===== config.mk =====
export PLATFORM = asap7
export DESIGN_NAME = axp_mul_seq
export DESIGN_NICKNAME = d
export VERILOG_FILES = /design/src/rtl/axp_pkg.sv /design/src/rtl/axp_mul_fixup.sv /design/src/rtl/axp_mul_seq.sv
export SDC_FILE = /design/constraint.sdc
export NUM_CORES = 2
export LEC_CHECK = 0
export ABC_AREA = 0
export ABC_CLOCK_PERIOD_IN_PS = 2420
export BUFFER_PORTS_ARGS = -buffer_cell BUFx2_ASAP7_75t_R
export CORE_ASPECT_RATIO = 1.2
export CORE_MARGIN = 1.2
export CORE_UTILIZATION = 60
export CORNER = BC
export DETAILED_ROUTE_END_ITERATION = 12
export GPL_TIMING_DRIVEN = 1
export HOLD_SLACK_MARGIN = 8.0
export PLACE_DENSITY = 0.79
export SLEW_MARGIN = 30
export SYNTH_ARGS = -nofsm -noshare
export SYNTH_HDL_FRONTEND = slang
export SYNTH_SLANG_ARGS = --single-unit

===== constraint.sdc =====
# times in ps, capacitances in fF
create_clock -name clk -period 2420 [get_ports clk]
set_input_delay 121 -clock clk [delete_from_list [all_inputs] [get_ports clk]]
set_output_delay 121 -clock clk [all_outputs]
set_load 0.5 [all_outputs]

===== src/rtl/axp_pkg.sv =====
// Shared constants for the AXP opcode 13 integer multiply unit:
// function codes (cmd[11:5]), FSM state encodings and a sign-extend helper.
package axp_pkg;

  localparam logic [6:0] AXP_F_MULL  = 7'h00;
  localparam logic [6:0] AXP_F_MULQ  = 7'h20;
  localparam logic [6:0] AXP_F_UMULH = 7'h30;
  localparam logic [6:0] AXP_F_MULLV = 7'h40;
  localparam logic [6:0] AXP_F_MULQV = 7'h60;

  localparam logic [1:0] IDLE = 2'd0;
  localparam logic [1:0] BUSY = 2'd1;
  localparam logic [1:0] DONE = 2'd2;

  function automatic logic [63:0] sext32(input logic [31:0] v);
    return {{32{v[31]}}, v};
  endfunction

endpackage


===== src/rtl/axp_mul_fixup.sv =====
// Result formatting for the opcode 13 multiplier: turns the 128-bit unsigned
// product into the architectural result and overflow flag per function.
module axp_mul_fixup
  import axp_pkg::*;
#(
  parameter bit SIGNED_FIX = 1'b1
) (
  input  logic [127:0] prod,
  input  logic [63:0]  opa,
  input  logic [63:0]  opb,
  input  logic [6:0]   fn,
  output logic [63:0]  y,
  output logic         ov
);

  logic [63:0] lo, uhi, shi;

  assign lo  = prod[63:0];
  assign uhi = prod[127:64];
  // Two's-complement correction of the unsigned high word; test builds skip it.
  assign shi = SIGNED_FIX ? (uhi - (opa[63] ? opb : 64'd0) - (opb[63] ? opa : 64'd0)) : uhi;

  always_comb begin
    y  = '0;
    ov = 1'b0;
    case (fn)
      AXP_F_MULL:  y = sext32(lo[31:0]);
      AXP_F_MULLV: begin
        y  = sext32(lo[31:0]);
        ov = !((&lo[63:31]) || !(|lo[63:31]));
      end
      AXP_F_MULQ:  y = lo;
      AXP_F_MULQV: begin
        y  = lo;
        ov = shi != {64{lo[63]}};
      end
      AXP_F_UMULH: y = uhi;
      default: ;
    endcase
  end

endmodule


===== src/rtl/axp_mul_seq.sv =====
// Sequential AXP opcode 13 multiplier (MULL/MULQ/UMULH and /V forms),
// STEP multiplier bits per cycle. Optional AXP_MUL_EARLY_EXIT_EN ends the
// iteration as soon as the remaining multiplier bits are zero.
module axp_mul_seq
  import axp_pkg::*;
#(
  parameter int STEP       = 8,
  parameter bit SIGNED_FIX = 1'b1
) (
  input  logic        clk,
  input  logic        rst_n,
  input  logic        in_valid,
  output logic        in_ready,
  input  logic [31:0] cmd,
  input  logic [63:0] a,
  input  logic [63:0] b,
  input  logic        kill,
  output logic        out_valid,
  input  logic        out_ready,
  output logic [63:0] y,
  output logic        ov,
  output logic        busy
);

  localparam int         N        = 64 / STEP;
  localparam logic [6:0] CNT_LAST = 7'(N - 1);

  logic [1:0]       state;
  logic [6:0]       fn;
  logic [63:0]      opa, opb, mplier;
  logic [127:0]     acc, acc_nxt;
  logic [6:0]       count, sh;
  logic [63+STEP:0] pp;
  logic             last;
  logic [63:0]      fx_y;
  logic             fx_ov;
  logic [6:0]       f;
  logic             is_mull;
  logic             unused_cmd;

  assign f          = cmd[11:5];
  assign unused_cmd = ^{cmd[31:12], cmd[4:0]};
  assign is_mull    = (f == AXP_F_MULL) || (f == AXP_F_MULLV);

  assign sh      = 7'(count * STEP);
  assign pp      = {{STEP{1'b0}}, opa} * {64'd0, mplier[STEP-1:0]};
  assign acc_nxt = acc + (128'(pp) << sh);

`ifdef AXP_MUL_EARLY_EXIT_EN
  assign last = (mplier == '0) || (count == CNT_LAST);
`else
  assign last = (count == CNT_LAST);
`endif

  axp_mul_fixup #(.SIGNED_FIX(SIGNED_FIX)) u_fixup (
    .prod (acc_nxt),
    .opa  (opa),
    .opb  (opb),
    .fn   (fn),
    .y    (fx_y),
    .ov   (fx_ov)
  );

  always_ff @(posedge clk or negedge rst_n) begin
    if (!rst_n) begin
      state  <= IDLE;
      fn     <= '0;
      opa    <= '0;
      opb    <= '0;
      mplier <= '0;
      acc    <= '0;
      count  <= '0;
      y      <= '0;
      ov     <= 1'b0;
    end else if (kill) begin
      state <= IDLE;
    end else begin
      case (state)
        IDLE: if (in_valid) begin
          fn     <= f;
          opa    <= is_mull ? sext32(a[31:0]) : a;
          opb    <= is_mull ? sext32(b[31:0]) : b;
          mplier <= is_mull ? sext32(b[31:0]) : b;
          acc    <= '0;
          count  <= '0;
          state  <= BUSY;
        end
        BUSY: begin
          acc    <= acc_nxt;
          mplier <= mplier >> STEP;
          count  <= count + 7'd1;
          if (last) begin
            y     <= fx_y;
            ov    <= fx_ov;
            state <= DONE;
          end
        end
        DONE: if (out_ready) state <= IDLE;
        default: state <= IDLE;
      endcase
    end
  end

  assign in_ready  = (state == IDLE);
  assign out_valid = (state == DONE);
  assign busy      = (state != IDLE);

endmodule


===== asap7_excerpts/config.mk =====
# From asap7/config.mk (excerpt)
# The design's config.mk overrides what is set with ?=.
export DONT_USE_CELLS          = *x1p*_ASAP7* *xp*_ASAP7*
export DONT_USE_CELLS          += SDF* ICG*
export IO_PLACER_H             ?= M4
export IO_PLACER_V             ?= M5
export MIN_ROUTING_LAYER       ?= M2
export MIN_CLK_ROUTING_LAYER   ?= M4
export MAX_ROUTING_LAYER       ?= M7

===== asap7_excerpts/tech.lef =====
# From asap7/lef/asap7_tech_1x_201209.lef (excerpt)
LAYER M2
  TYPE ROUTING ;
  DIRECTION HORIZONTAL ;
  WIDTH 0.018 ;
  PITCH 0.045 0.036 ;
END M2
LAYER M3
  TYPE ROUTING ;
  DIRECTION VERTICAL ;
  PITCH 0.036 ;
  WIDTH 0.018 ;
END M3
LAYER M4
  TYPE ROUTING ;
  DIRECTION HORIZONTAL ;
  PITCH 0.048 ;
  WIDTH 0.024 ;
END M4
LAYER M5
  TYPE ROUTING ;
  DIRECTION VERTICAL ;
  PITCH 0.048 ;
  WIDTH 0.024 ;
END M5
LAYER M6
  TYPE ROUTING ;
  DIRECTION HORIZONTAL ;
  PITCH 0.064 ;
  WIDTH 0.032 ;
END M6
LAYER M7
  TYPE ROUTING ;
  DIRECTION VERTICAL ;
  PITCH 0.064 ;
  WIDTH 0.032 ;
  TYPE ROUTING ;
  DIRECTION VERTICAL ;
END M7
# From asap7/lef/asap7sc7p5t_28_R_1x_220121a.lef (excerpt)
SITE asap7sc7p5t
  CLASS CORE ;
  SIZE 0.054 BY 0.270 ;
END asap7sc7p5t

===== asap7_excerpts/setRC.tcl =====
# From asap7/setRC.tcl (excerpt)
# Resistance in kohm and capacitance in fF, per um of wire. Final timing uses extracted values instead.
set_layer_rc -layer M2 -resistance 4.62311E-02 -capacitance 1.84542E-01
set_layer_rc -layer M3 -resistance 3.63251E-02 -capacitance 1.53955E-01
set_layer_rc -layer M4 -resistance 2.03083E-02 -capacitance 1.89434E-01
set_layer_rc -layer M5 -resistance 1.93005E-02 -capacitance 1.71593E-01
set_layer_rc -layer M6 -resistance 1.18619E-02 -capacitance 1.76146E-01
set_layer_rc -layer M7 -resistance 1.25311E-02 -capacitance 1.47030E-01
set_wire_rc -signal -resistance 3.23151E-02 -capacitance 1.73323E-01
set_wire_rc -clock -resistance 5.13971E-02 -capacitance 1.44549E-01

===== asap7_excerpts/cells.lib =====
/* Excerpt of the cell library that the flow read, with its values unchanged. Cells: for some kinds
   of gate, the type with the most instances after synthesis. It also covers part of the worst setup
   path after synthesis. Delay tables are given for some arcs of that path, cut to the rows and
   columns near its slews and loads. Where several tables fit an arc's edges, the slowest sets its
   delay; tables that set no delay on this path are left out. Units and nominal conditions, the same
   in each file, are given once. Other cells, attributes and tables are omitted. */
/* asap7/lib/NLDM/asap7sc7p5t_INVBUF_RVT_FF_nldm_220122.lib.gz */
library (asap7sc7p5t_INVBUF_RVT_FF_nldm_211120) {
  delay_model : table_lookup;
  capacitive_load_unit (1,ff);
  leakage_power_unit : "1pW";
  time_unit : "1ps";
  voltage_unit : "1V";
  nom_temperature : 0;
  nom_voltage : 0.77;
  operating_conditions (PVT_0P77V_0C) {
    process : 1;
    temperature : 0;
    voltage : 0.77;
  }
  cell (INVx1_ASAP7_75t_R) {
    area : 0.04374;
    leakage_power () {
      value : 32.6162;
    }
    pin (Y) {
      direction : output;
      function : "!A";
    }
    pin (A) {
      direction : input;
      capacitance : 0.683716;
    }
  }
}
/* asap7/lib/NLDM/asap7sc7p5t_OA_RVT_FF_nldm_211120.lib.gz */
library (asap7sc7p5t_OA_RVT_FF_nldm_211120) {
  lu_table_template (delay_template_7x7_x1) {
    variable_1 : input_net_transition;
    variable_2 : total_output_net_capacitance;
  }
  cell (OAI21x1_ASAP7_75t_R) {
    area : 0.11664;
    pin (Y) {
      direction : output;
      function : "(!A1 * !A2) + (!B)";
      timing () {
        related_pin : "A2";
        timing_sense : negative_unate;
        timing_type : combinational;
        cell_fall (delay_template_7x7_x1) {
          index_1 ("5, 10, 20");
          index_2 ("0.72, 1.44");
          values ( \
            "6.1407, 7.62529", \
            "7.03989, 8.62288", \
            "8.36556, 10.1542" \
          );
        }
      }
    }
    pin (A1) {
      direction : input;
      capacitance : 1.23921;
    }
    pin (A2) {
      direction : input;
      capacitance : 1.07892;
    }
    pin (B) {
      direction : input;
      capacitance : 1.37889;
    }
  }
}
/* asap7/lib/NLDM/asap7sc7p5t_SIMPLE_RVT_FF_nldm_211120.lib.gz */
library (asap7sc7p5t_SIMPLE_RVT_FF_nldm_250407) {
  lu_table_template (delay_template_7x7) {
    variable_1 : input_net_transition;
    variable_2 : total_output_net_capacitance;
  }
  cell (AND4x1_ASAP7_75t_R) {
    area : 0.10206;
    pin (Y) {
      direction : output;
      function : "(A * B * C * D)";
      timing () {
        related_pin : "C";
        timing_sense : positive_unate;
        timing_type : combinational;
        cell_rise (delay_template_7x7) {
          index_1 ("5, 10");
          index_2 ("0.72, 1.44");
          values ( \
            "21.228, 24.1138", \
            "21.9798, 24.868" \
          );
        }
      }
    }
    pin (A) {
      direction : input;
      capacitance : 0.65759;
    }
    pin (B) {
      direction : input;
      capacitance : 0.613859;
    }
    pin (C) {
      direction : input;
      capacitance : 0.612111;
    }
    pin (D) {
      direction : input;
      capacitance : 0.630056;
    }
  }
  cell (NOR2x1_ASAP7_75t_R) {
    area : 0.08748;
    cell_leakage_power : 45.8729;
    leakage_power () {
      value : 45.8729;
    }
    pin (Y) {
      direction : output;
      function : "(!A * !B)";
    }
    pin (A) {
      direction : input;
      capacitance : 1.08944;
    }
    pin (B) {
      direction : input;
      capacitance : 1.10419;
    }
  }
  cell (OR2x2_ASAP7_75t_R) {
    area : 0.08748;
    cell_leakage_power : 106.799;
    leakage_power () {
      value : 106.799;
    }
    pin (Y) {
      direction : output;
      function : "(A) + (B)";
    }
    pin (A) {
      direction : input;
      capacitance : 0.574119;
    }
    pin (B) {
      direction : input;
      capacitance : 0.572042;
    }
  }
  cell (OR5x1_ASAP7_75t_R) {
    area : 0.11664;
    pin (Y) {
      direction : output;
      function : "(A) + (B) + (C) + (D) + (E)";
      timing () {
        related_pin : "A";
        timing_sense : positive_unate;
        timing_type : combinational;
        cell_fall (delay_template_7x7) {
          index_1 ("5, 10");
          index_2 ("0.72, 1.44, 2.88");
          values ( \
            "24.8194, 27.9999, 33.1568", \
            "25.8202, 29.002, 34.1527" \
          );
        }
      }
    }
    pin (A) {
      direction : input;
      capacitance : 0.56734;
    }
    pin (B) {
      direction : input;
      capacitance : 0.522478;
    }
    pin (C) {
      direction : input;
      capacitance : 0.520474;
    }
    pin (D) {
      direction : input;
      capacitance : 0.52088;
    }
    pin (E) {
      direction : input;
      capacitance : 0.561649;
    }
  }
  cell (XOR2x2_ASAP7_75t_R) {
    area : 0.16038;
    pin (Y) {
      direction : output;
      function : "(A * !B) + (!A * B)";
      timing () {
        related_pin : "B";
        timing_sense : positive_unate;
        timing_type : combinational;
        when : "!A";
        cell_fall (delay_template_7x7) {
          index_1 ("5, 10");
          index_2 ("1.44, 2.88");
          values ( \
            "18.7684, 21.3454", \
            "19.9638, 22.5394" \
          );
        }
      }
    }
    pin (A) {
      direction : input;
      capacitance : 0.995826;
    }
    pin (B) {
      direction : input;
      capacitance : 1.08174;
    }
  }
}
/* asap7/lib/NLDM/asap7sc7p5t_SEQ_RVT_FF_nldm_220123.lib */
library (asap7sc7p5t_SEQ_RVT_FF_nldm_220123) {
  lu_table_template (delay_template_7x7) {
    variable_1 : input_net_transition;
    variable_2 : total_output_net_capacitance;
  }
  cell (DFFASRHQNx1_ASAP7_75t_R) {
    area : 0.37908;
    pin (QN) {
      direction : output;
      function : "IQN";
      timing () {
        related_pin : "CLK";
        timing_sense : non_unate;
        timing_type : rising_edge;
        cell_rise (delay_template_7x7) {
          index_1 ("5, 10, 20");
          index_2 ("2.88, 5.76");
          values ( \
            "46.3054, 55.9834", \
            "47.8334, 57.5094", \
            "50.5411, 60.2201" \
          );
        }
      }
    }
    pin (CLK) {
      direction : input;
      capacitance : 0.503152;
    }
    pin (D) {
      direction : input;
      capacitance : 0.623429;
    }
    pin (RESETN) {
      direction : input;
      capacitance : 0.802909;
    }
    pin (SETN) {
      direction : input;
      capacitance : 1.16446;
    }
    ff (IQN,IQNN) {
      clear : "!SETN";
      clocked_on : "CLK";
      next_state : "!D";
      preset : "!RESETN";
    }
  }
}

==> Word level (Yosys, flattened, before mapping) <==
Index checks and enable logic that the tools add are counted.
{ "totals": {"output_inout_bits": 68, "regBits": 401, "inputBits": 165, "wordCells": 63} }
{ "classes": {"n_mul": 1, "n_addsub": 4, "muxes": 17, "shifts": 1, "reduce_logical": 17, "bitwise": 1, "eq_ne": 13} }
{ "op_table": {"columns": ["cell", "count"], "rows": [
  ["$mux W64", 5],
  ["$pmux W128 S2", 1],
  ["$pmux W64 S3", 1],
  ["$add A128 B128 Y128", 1],
  ["$mux W128", 1],
  ["$pmux W64 S2", 1],
  ["$shl A72 B7 Y128", 1],
  ["$sub A64 B64 Y64", 2],
  ["$mul A64 B8 Y72", 1],
  ["$ne A64 B64 Y1", 1],
  ["$reduce_and A33 Y1", 1],
  ["$reduce_or A33 Y1", 1],
  ["$eq A7 B7 Y1 const B", 3],
  ["$eq A7 B6 Y1 const B", 2],
  ["$logic_not A7 Y1", 2],
  ["$pmux W7 S2", 1],
  ["$reduce_and A3 Y1", 4],
  ["$mux W2", 4],
  ["$add A7 B1 Y7 const B", 1],
  ["$eq A7 B3 Y1 const B", 1],
  ["$mux W7", 1],
  ["$ne A3 B2 Y1 const B", 2],
  ["$pmux W2 S3", 1],
  ["$reduce_bool A2 Y1", 2],
  ["10 further kinds", 13]
]} }

==> Longest topological paths before layout <==
{ "depth": {"ltp_word": 8, "ltp_mapped": 64} }

==> Modules after synthesis <==
Synthesis repeated with hierarchy kept, for this count alone.
{ "unflattened": {"hier_cells": 8592, "area_unflattened_um2": 1005.466} }
{ "by_module_without_submodules": {"columns": ["module", "area_per_inst_um2", "cells_per_inst", "instances", "seq_area_each_um2"], "rows": [
  ["axp_mul_seq", 857.610, 7297, 1, 152.011],
  ["axp_mul_fixup", 147.856, 1295, 1, 0.000]
]} }

==> Worst setup path before layout <==
Ideal clock, no wire load.
{ "synth_timing": {"path_type": "register to register", "start": "register mplier[2]", "end": "register ov", "arrival_time_ps": 1461.9, "setup_time_ps": 5.3, "slack_ps": 952.8, "path_stages_with_launch": 61, "n_path_buf": 4, "path_cell_list": "DFFASRHQNx1 BUFx2 BUFx2 NOR2x1 FAx1 INVx1 FAx1 INVx1 FAx1 INVx1 FAx1 XOR2x2 AND4x2 AO221x1 BUFx6f AO32x1 BUFx6f OA211x2 (+25 left out) OA21x2 OA31x2 OA21x2 OA21x2 OA21x2 OA21x2 OR4x1 OA21x2 XOR2x2 INVx1 AND4x1 AND5x1 OAI21x1 OR5x1 AO221x1 OR4x1 OA31x2 OA22x2"} }
{ "synth_between": {"elab_chain_len": 8} }
{ "synth_lines": {"columns": ["element", "line_no", "source"], "rows": [
  ["start: declaration", "axp_mul_seq.sv:30", "logic [63:0] opa, opb, mplier;"],
  ["start signal: assignment", "axp_mul_seq.sv:83", "mplier <= is_mull ? sext32(b[31:0]) : b;"],
  ["start signal: assignment", "axp_mul_seq.sv:90", "mplier <= mplier >> STEP;"],
  ["$mul A64 B8 Y72 (*)", "axp_mul_seq.sv:46", "assign pp = {{STEP{1'b0}}, opa} * {64'd0, mplier[STEP-1:0]};"],
  ["$shl A72 B7 Y128 (*)", "axp_mul_seq.sv:47", "assign acc_nxt = acc + (128'(pp) << sh);"],
  ["$add A128 B128 Y128 (*)", "axp_mul_seq.sv:47", null],
  ["parallel branches: the longest is 4 deep, another holds $sub A64 B64 Y64", null, null],
  ["$pmux W1 S2 (*)", "axp_mul_fixup.sv:26", "case (fn)"],
  ["end signal: assignment", "axp_mul_seq.sv:94", "ov <= fx_ov;"],
  ["end: declaration", "axp_mul_seq.sv:21", "output logic ov,"]
]} }
Every way passes the cells marked *.
A chain may end at the register's enable or synchronous reset.

==> Worst setup path after layout <==
{ "layout_timing": {"start": "register mplier[6]", "end": "register ov"} }
Same word-level chain as after synthesis.

==> Cells and area after synthesis, for the excerpt's cell types <==
{ "synth_cells_by_type": {"columns": ["cell", "count", "area_um2"], "rows": [
  ["INVx1", 1016, 44.440],
  ["NOR2x1", 677, 59.224],
  ["OR2x2", 441, 38.579],
  ["DFFASRHQNx1", 401, 152.011],
  ["XOR2x2", 198, 31.755],
  ["OAI21x1", 156, 18.196],
  ["AND4x1", 106, 10.818],
  ["OR5x1", 32, 3.732],
  ["other types (47)", 4468, 534.342],
  ["all cells", 7495, 893.098]
]} }

==> Worst setup path after synthesis, arc by arc <==
Ideal clock, no wire load.
{ "synth_launch": {"path_type": "register to register", "launch_clk_at_ps": 0.0} }
{ "synth_path_arcs": {"columns": ["cell", "pins", "edges", "input_slew_ps", "fanout", "output_load_fF", "arc_delay_ps"], "rows": [
  ["DFFASRHQNx1", "CLK to QN", "rise to rise", 0.0, 5, 4.19, 49.2],
  ["BUFx2", "A to Y", "rise to rise", 34.9, 10, 6.21, 26.9],
  ["BUFx2", "A to Y", "rise to rise", 21.9, 10, 10.63, 30.4],
  ["NOR2x1", "A to Y", "rise to fall", 34.4, 1, 2.24, 18.4],
  ["FAx1", "B to CON", "fall to rise", 21.1, 1, 0.68, 19.4],
  ["FAx1", "CON to SN", "rise to fall", 26.5, 1, 0.68, 11.7],
  ["INVx1", "A to Y", "fall to rise", 20.7, 1, 1.65, 12.4],
  ["FAx1", "CI to SN", "rise to fall", 15.2, 1, 0.68, 28.7],
  ["INVx1", "A to Y", "fall to rise", 20.3, 1, 2.04, 13.5],
  ["FAx1", "A to SN", "rise to fall", 17.1, 1, 0.68, 29.4],
  ["INVx1", "A to Y", "fall to rise", 20.3, 1, 2.24, 14.1],
  ["FAx1", "B to SN", "rise to rise", 18.1, 6, 5.09, 80.7],
  ["(+38 left out)", null, null, null, null, null, null],
  ["OR4x1", "C to Y", "fall to fall", 8.3, 2, 1.20, 27.5],
  ["OA21x2", "A1 to Y", "fall to fall", 12.4, 1, 1.08, 18.0],
  ["XOR2x2", "B to Y", "fall to fall", 7.2, 2, 1.91, 20.1],
  ["INVx1", "A to Y", "fall to rise", 9.7, 2, 1.12, 7.7],
  ["AND4x1", "C to Y", "rise to rise", 9.6, 1, 0.56, 21.3],
  ["AND5x1", "E to Y", "rise to rise", 9.4, 1, 1.08, 30.9],
  ["OAI21x1", "A2 to Y", "rise to fall", 14.5, 1, 0.57, 7.3],
  ["OR5x1", "A to Y", "fall to fall", 8.5, 1, 0.53, 24.7],
  ["AO221x1", "C to Y", "fall to fall", 10.3, 1, 0.61, 21.8],
  ["OR4x1", "B to Y", "fall to fall", 8.3, 1, 0.98, 25.4],
  ["OA31x2", "A1 to Y", "fall to fall", 11.3, 1, 0.56, 16.8],
  ["OA22x2", "B1 to Y", "fall to fall", 7.4, 1, 0.62, 18.0]
]} }
{ "synth_capture": {"arrival_time_ps": 1461.9, "required_ps": 2414.7, "slack_ps": 952.8} }

==> out/results.tsv <==
stage	metric	value	unit
route	Wirelength per Cell	3.26	um
route	DR vias/cell	8.86	
clock_network	root buffer cell	BUFx8	
final_layout	share of layout cells above drive strength 1	33.3	%
setup_path	Worst path max stage delay	106	ps
logic_synthesis	Cells after Synth	7495	
timing	Final setup viols	0	
setup_path	data required time at the worst endpoint	2492	ps
logic_synthesis	Mean Syn Cell Area	0.119	um2
global_route	Overflow after GRT	0	
timing	worst hold slack	37.1	ps
setup_path	stages on the worst setup path	57	
die	Die W	37.6	um
setup_path	family with the most delay on the worst path	compound AO/OA/AOI/OAI gates	
status	status	finished, final reports clean	
placement	GPL Wtd Cong	0.719	
clock_network	CTS tree	built	
setup_path	slowest CP cell	FAx1	
final_layout	FILL cells	7800	
flow_run	max cap viols	0	
timing	max frequency	587	MHz
die	core area	0.00147	mm2
timing	fin crit share	70.4	%
logic_synthesis	part of the Yosys area used for sequential elements	17.0	%
global_route	largest net degree at the start of global routing	119	
clock_network	CTS Sinks	401	
setup_path	arrival time at the worst endpoint	1777	ps
die	io pins	233	
die	die footprint	0.00168	mm2
route	Post-DRT Antenna Nets	0	
setup_path	Startpoint Class	flop	
clock_network	cts hold-fix bufs	0	
placement	Port Buffers	207	
final_layout	Finished Core Util	62.8	%
logic_synthesis	predominant post-synthesis flop cell	DFFASRHQNx1	
timing	RSZ-0062 raised after global routing	false	
setup_path	most used cell along the critical path	OA21x2	
clock_network	worst skew pair latency	85	ps
global_route	first-pass GRT wire length	38.2	mm
placement	HPWL after detailed placement	21.8	mm
clock_network	setup bufs post-CTS	0	
logic_synthesis	library cells used by synthesis	55	
timing	Worst-Margin Slew	224	ps
logic_synthesis	YS warnings	1	
route	Routed WL	26.6	mm
final_layout	antenna cell count	0	
route	drc violations	0	
timing	Final Slew Violations	0	
route	DR vias	72463	
timing	Fin. Hold Viols	0	
logic_synthesis	Post-synth ARST share	100	%
worst_hold_path	Worst Hold Class	in2async	
timing	Slew headroom	30.0	%
clock_network	clk slew on worst S/H paths	18	ps
clock_network	CTS max path bufs	3	
logic_synthesis	FF+latch count, synth	401	
logic_synthesis	synthesized area	893	um2
clock_network	CTS H-tree lvls	1	
timing	total negative slack	0	ps
route	initial drt markers	2084	
setup_path	CP Capture Type	flop	
setup_path	Setup CP Type	reg2reg	
global_route	GRT Total Usage	18.4	%
timing	Period minus WS final	1705	ps
route	1st-pass router iterations	4	
clock_network	TritonCTS buffer count	22	
final_layout	Layout Nets	8373	
setup_path	Max FO, Critical Path	65	
global_route	vias in the first global route	63252	
setup_path	cells on worst reg2reg path	57	
timing	clock skew	12.6	ps
clock_network	cts repair resizes	0	
die	Cell Rows	155	
die	Die Span Y	44.7	um
die	Initial Util	60.7	%
setup_path	Worst Path Buf+Inv	5	
final_layout	area added between synthesis and finish	3.48	%
==> flip-flops by register name, indices dropped and copies added (netlist names) <==
name,cells
y,64
state,2
acc,128
fn,7
ov,1
mplier,64
opa,64
count,7
opb,64
==> worst register-to-register path: cells and delay by family (launching register included) <==
kind | cells | stage delay [ps]
simple gates | 14 | 450
fa+ha+maj | 5 | 288
compound gates | 30 | 713
flops | 1 | 49
xor+xnor | 3 | 113
buf+inv | 5 | 82
==> stage by stage <==
stage / setup WS (ps) / std cells / area (um2)
after floorplan: 953 / 7895 / 911
after global placement: 771 / 8132 / 912
after detailed placement: 757 / 8132 / 912
after CTS: 743 / 8172 / 922
after global routing: 688 / 8178 / 924
final: 715 / 8178 / 924
==> synthesized netlist by cell type, drive strengths merged (2+ instances only) <==
library cell	instances	area (um2)
BUF	400	29.7
AO222	3	0.525
NAND2	425	37.2
DFFASRHQN	401	152
OA222	10	1.75
AO21	401	35.1
AND3	163	14.3
OAI22	53	7.73
AOI21	181	21.1
AO211	19	4.43
NAND3	27	4.33
OR3	213	18.7
NOR3	29	4.78
AO32	120	14.0
AOI221	17	3.47
XNOR2	335	53.8
AO22	31	4.08
AO221	94	13.7
MAJ	193	25.3
INV	1016	44.4
AND5	30	3.50
OA21	422	43.1
AOI211	28	4.90
AO31	36	8.40
OR5	33	3.86
NOR2	677	59.2
OA221	2	0.467
AND4	112	11.5
OA211	203	23.7
OA22	52	7.58
OR2	441	38.6
AND2	300	26.2
OAI21	156	18.2
OA33	9	1.31
FA	434	88.6
XOR2	199	31.9
OA31	56	12.2
OR4	135	13.8
AOI22	37	5.39
==> cell families (layout without fill, tap and decap cells) <==
| group | Yosys count | after routing | share of synthesized area [%] |
|---|---|---|---|
| AOI/OAI and AO/OA | 1931 | 1931 | 25.9 |
| other | 1 | 401 | 0.00490 |
| xor gates and xnor gates | 534 | 534 | 9.60 |
| and+or+nand+nor | 2585 | 2585 | 26.4 |
| DFF | 401 | 401 | 17.0 |
| buffers and inverters | 1416 | 1311 | 8.30 |
| adders and majority gates | 627 | 627 | 12.8 |
==> routing by layer <==
| layer | wire (um) | vias up | track usage (%) |
|---|---|---|---|
| M1 | - | 24661 | - |
| M2 | 7510 | 39616 | 40.1 |
| M3 | 12000 | 7256 | 34.5 |
| M4 | 4550 | 865 | 6.17 |
| M5 | 2340 | 43 | 9.70 |
| M6 | 28 | 22 | 0.0516 |
| M7 | 192 | - | 1.09 |
==> layout by cell type, fill, tap and decap left out, types with 27 or more instances in the layout <==
master       netlist  final
INVx1           1016   1013
AND4x1           106    106
OA211x2          203    203
OA21x2           422    422
AOI22x1           37     37
TIEHIx1            1    401
OR4x1            134    134
AO21x1           398    398
DFFASRHQNx1      401    401
MAJx2            193    193
NOR2x1           677    677
BUFx2            389    206
NOR3x1            28     28
AND3x1           163    161
FAx1             434    434
AO22x1            30     30
OR3x1            211    209
NAND3x1           27     27
OAI22x1           53     53
NAND2x1          425    424
AO221x1           93     93
AND5x1            30     30
AOI211x1          28     28
XNOR2x2          331    331
AND2x2           300    300
OAI21x1          156    156
BUFx3              3     34
XOR2x2           198    198
OA22x2            52     52
AO31x2            36     36
OR2x2            441    441
AO32x1           120    120
OR5x1             32     32
AOI21x1          181    181
OA31x2            56     56
==> path summary, 6_finish.rpt <==
kind | from | to | slack, ps
hold reg to reg | mplier[13] | mplier[13] | 39
setup / recovery | mplier[6] | ov | 715
hold / removal | rst_n | acc[30] | 37
max in group asynchronous | rst_n | opb[58] | 2106
setup reg to reg | mplier[6] | ov | 715
min in group clk | mplier[13] | mplier[13] | 39
==> final cells by class <==
cell class              instances  area, um2  area share (%)
clock buffers                  24       7.09           0.767
clock inverters                16       3.34           0.361
well taps                     388       11.3            1.22
repair buffers                255       21.3            2.30
inverters                    1016       44.5            4.81
flip-flops and latches        401        152            16.4
multi-input cells            5677        667            72.2
tie cells                     401       17.5            1.90
Power is not shown: default switching activity piles up to over one toggle a cycle in this logic, so the estimate is an artifact.
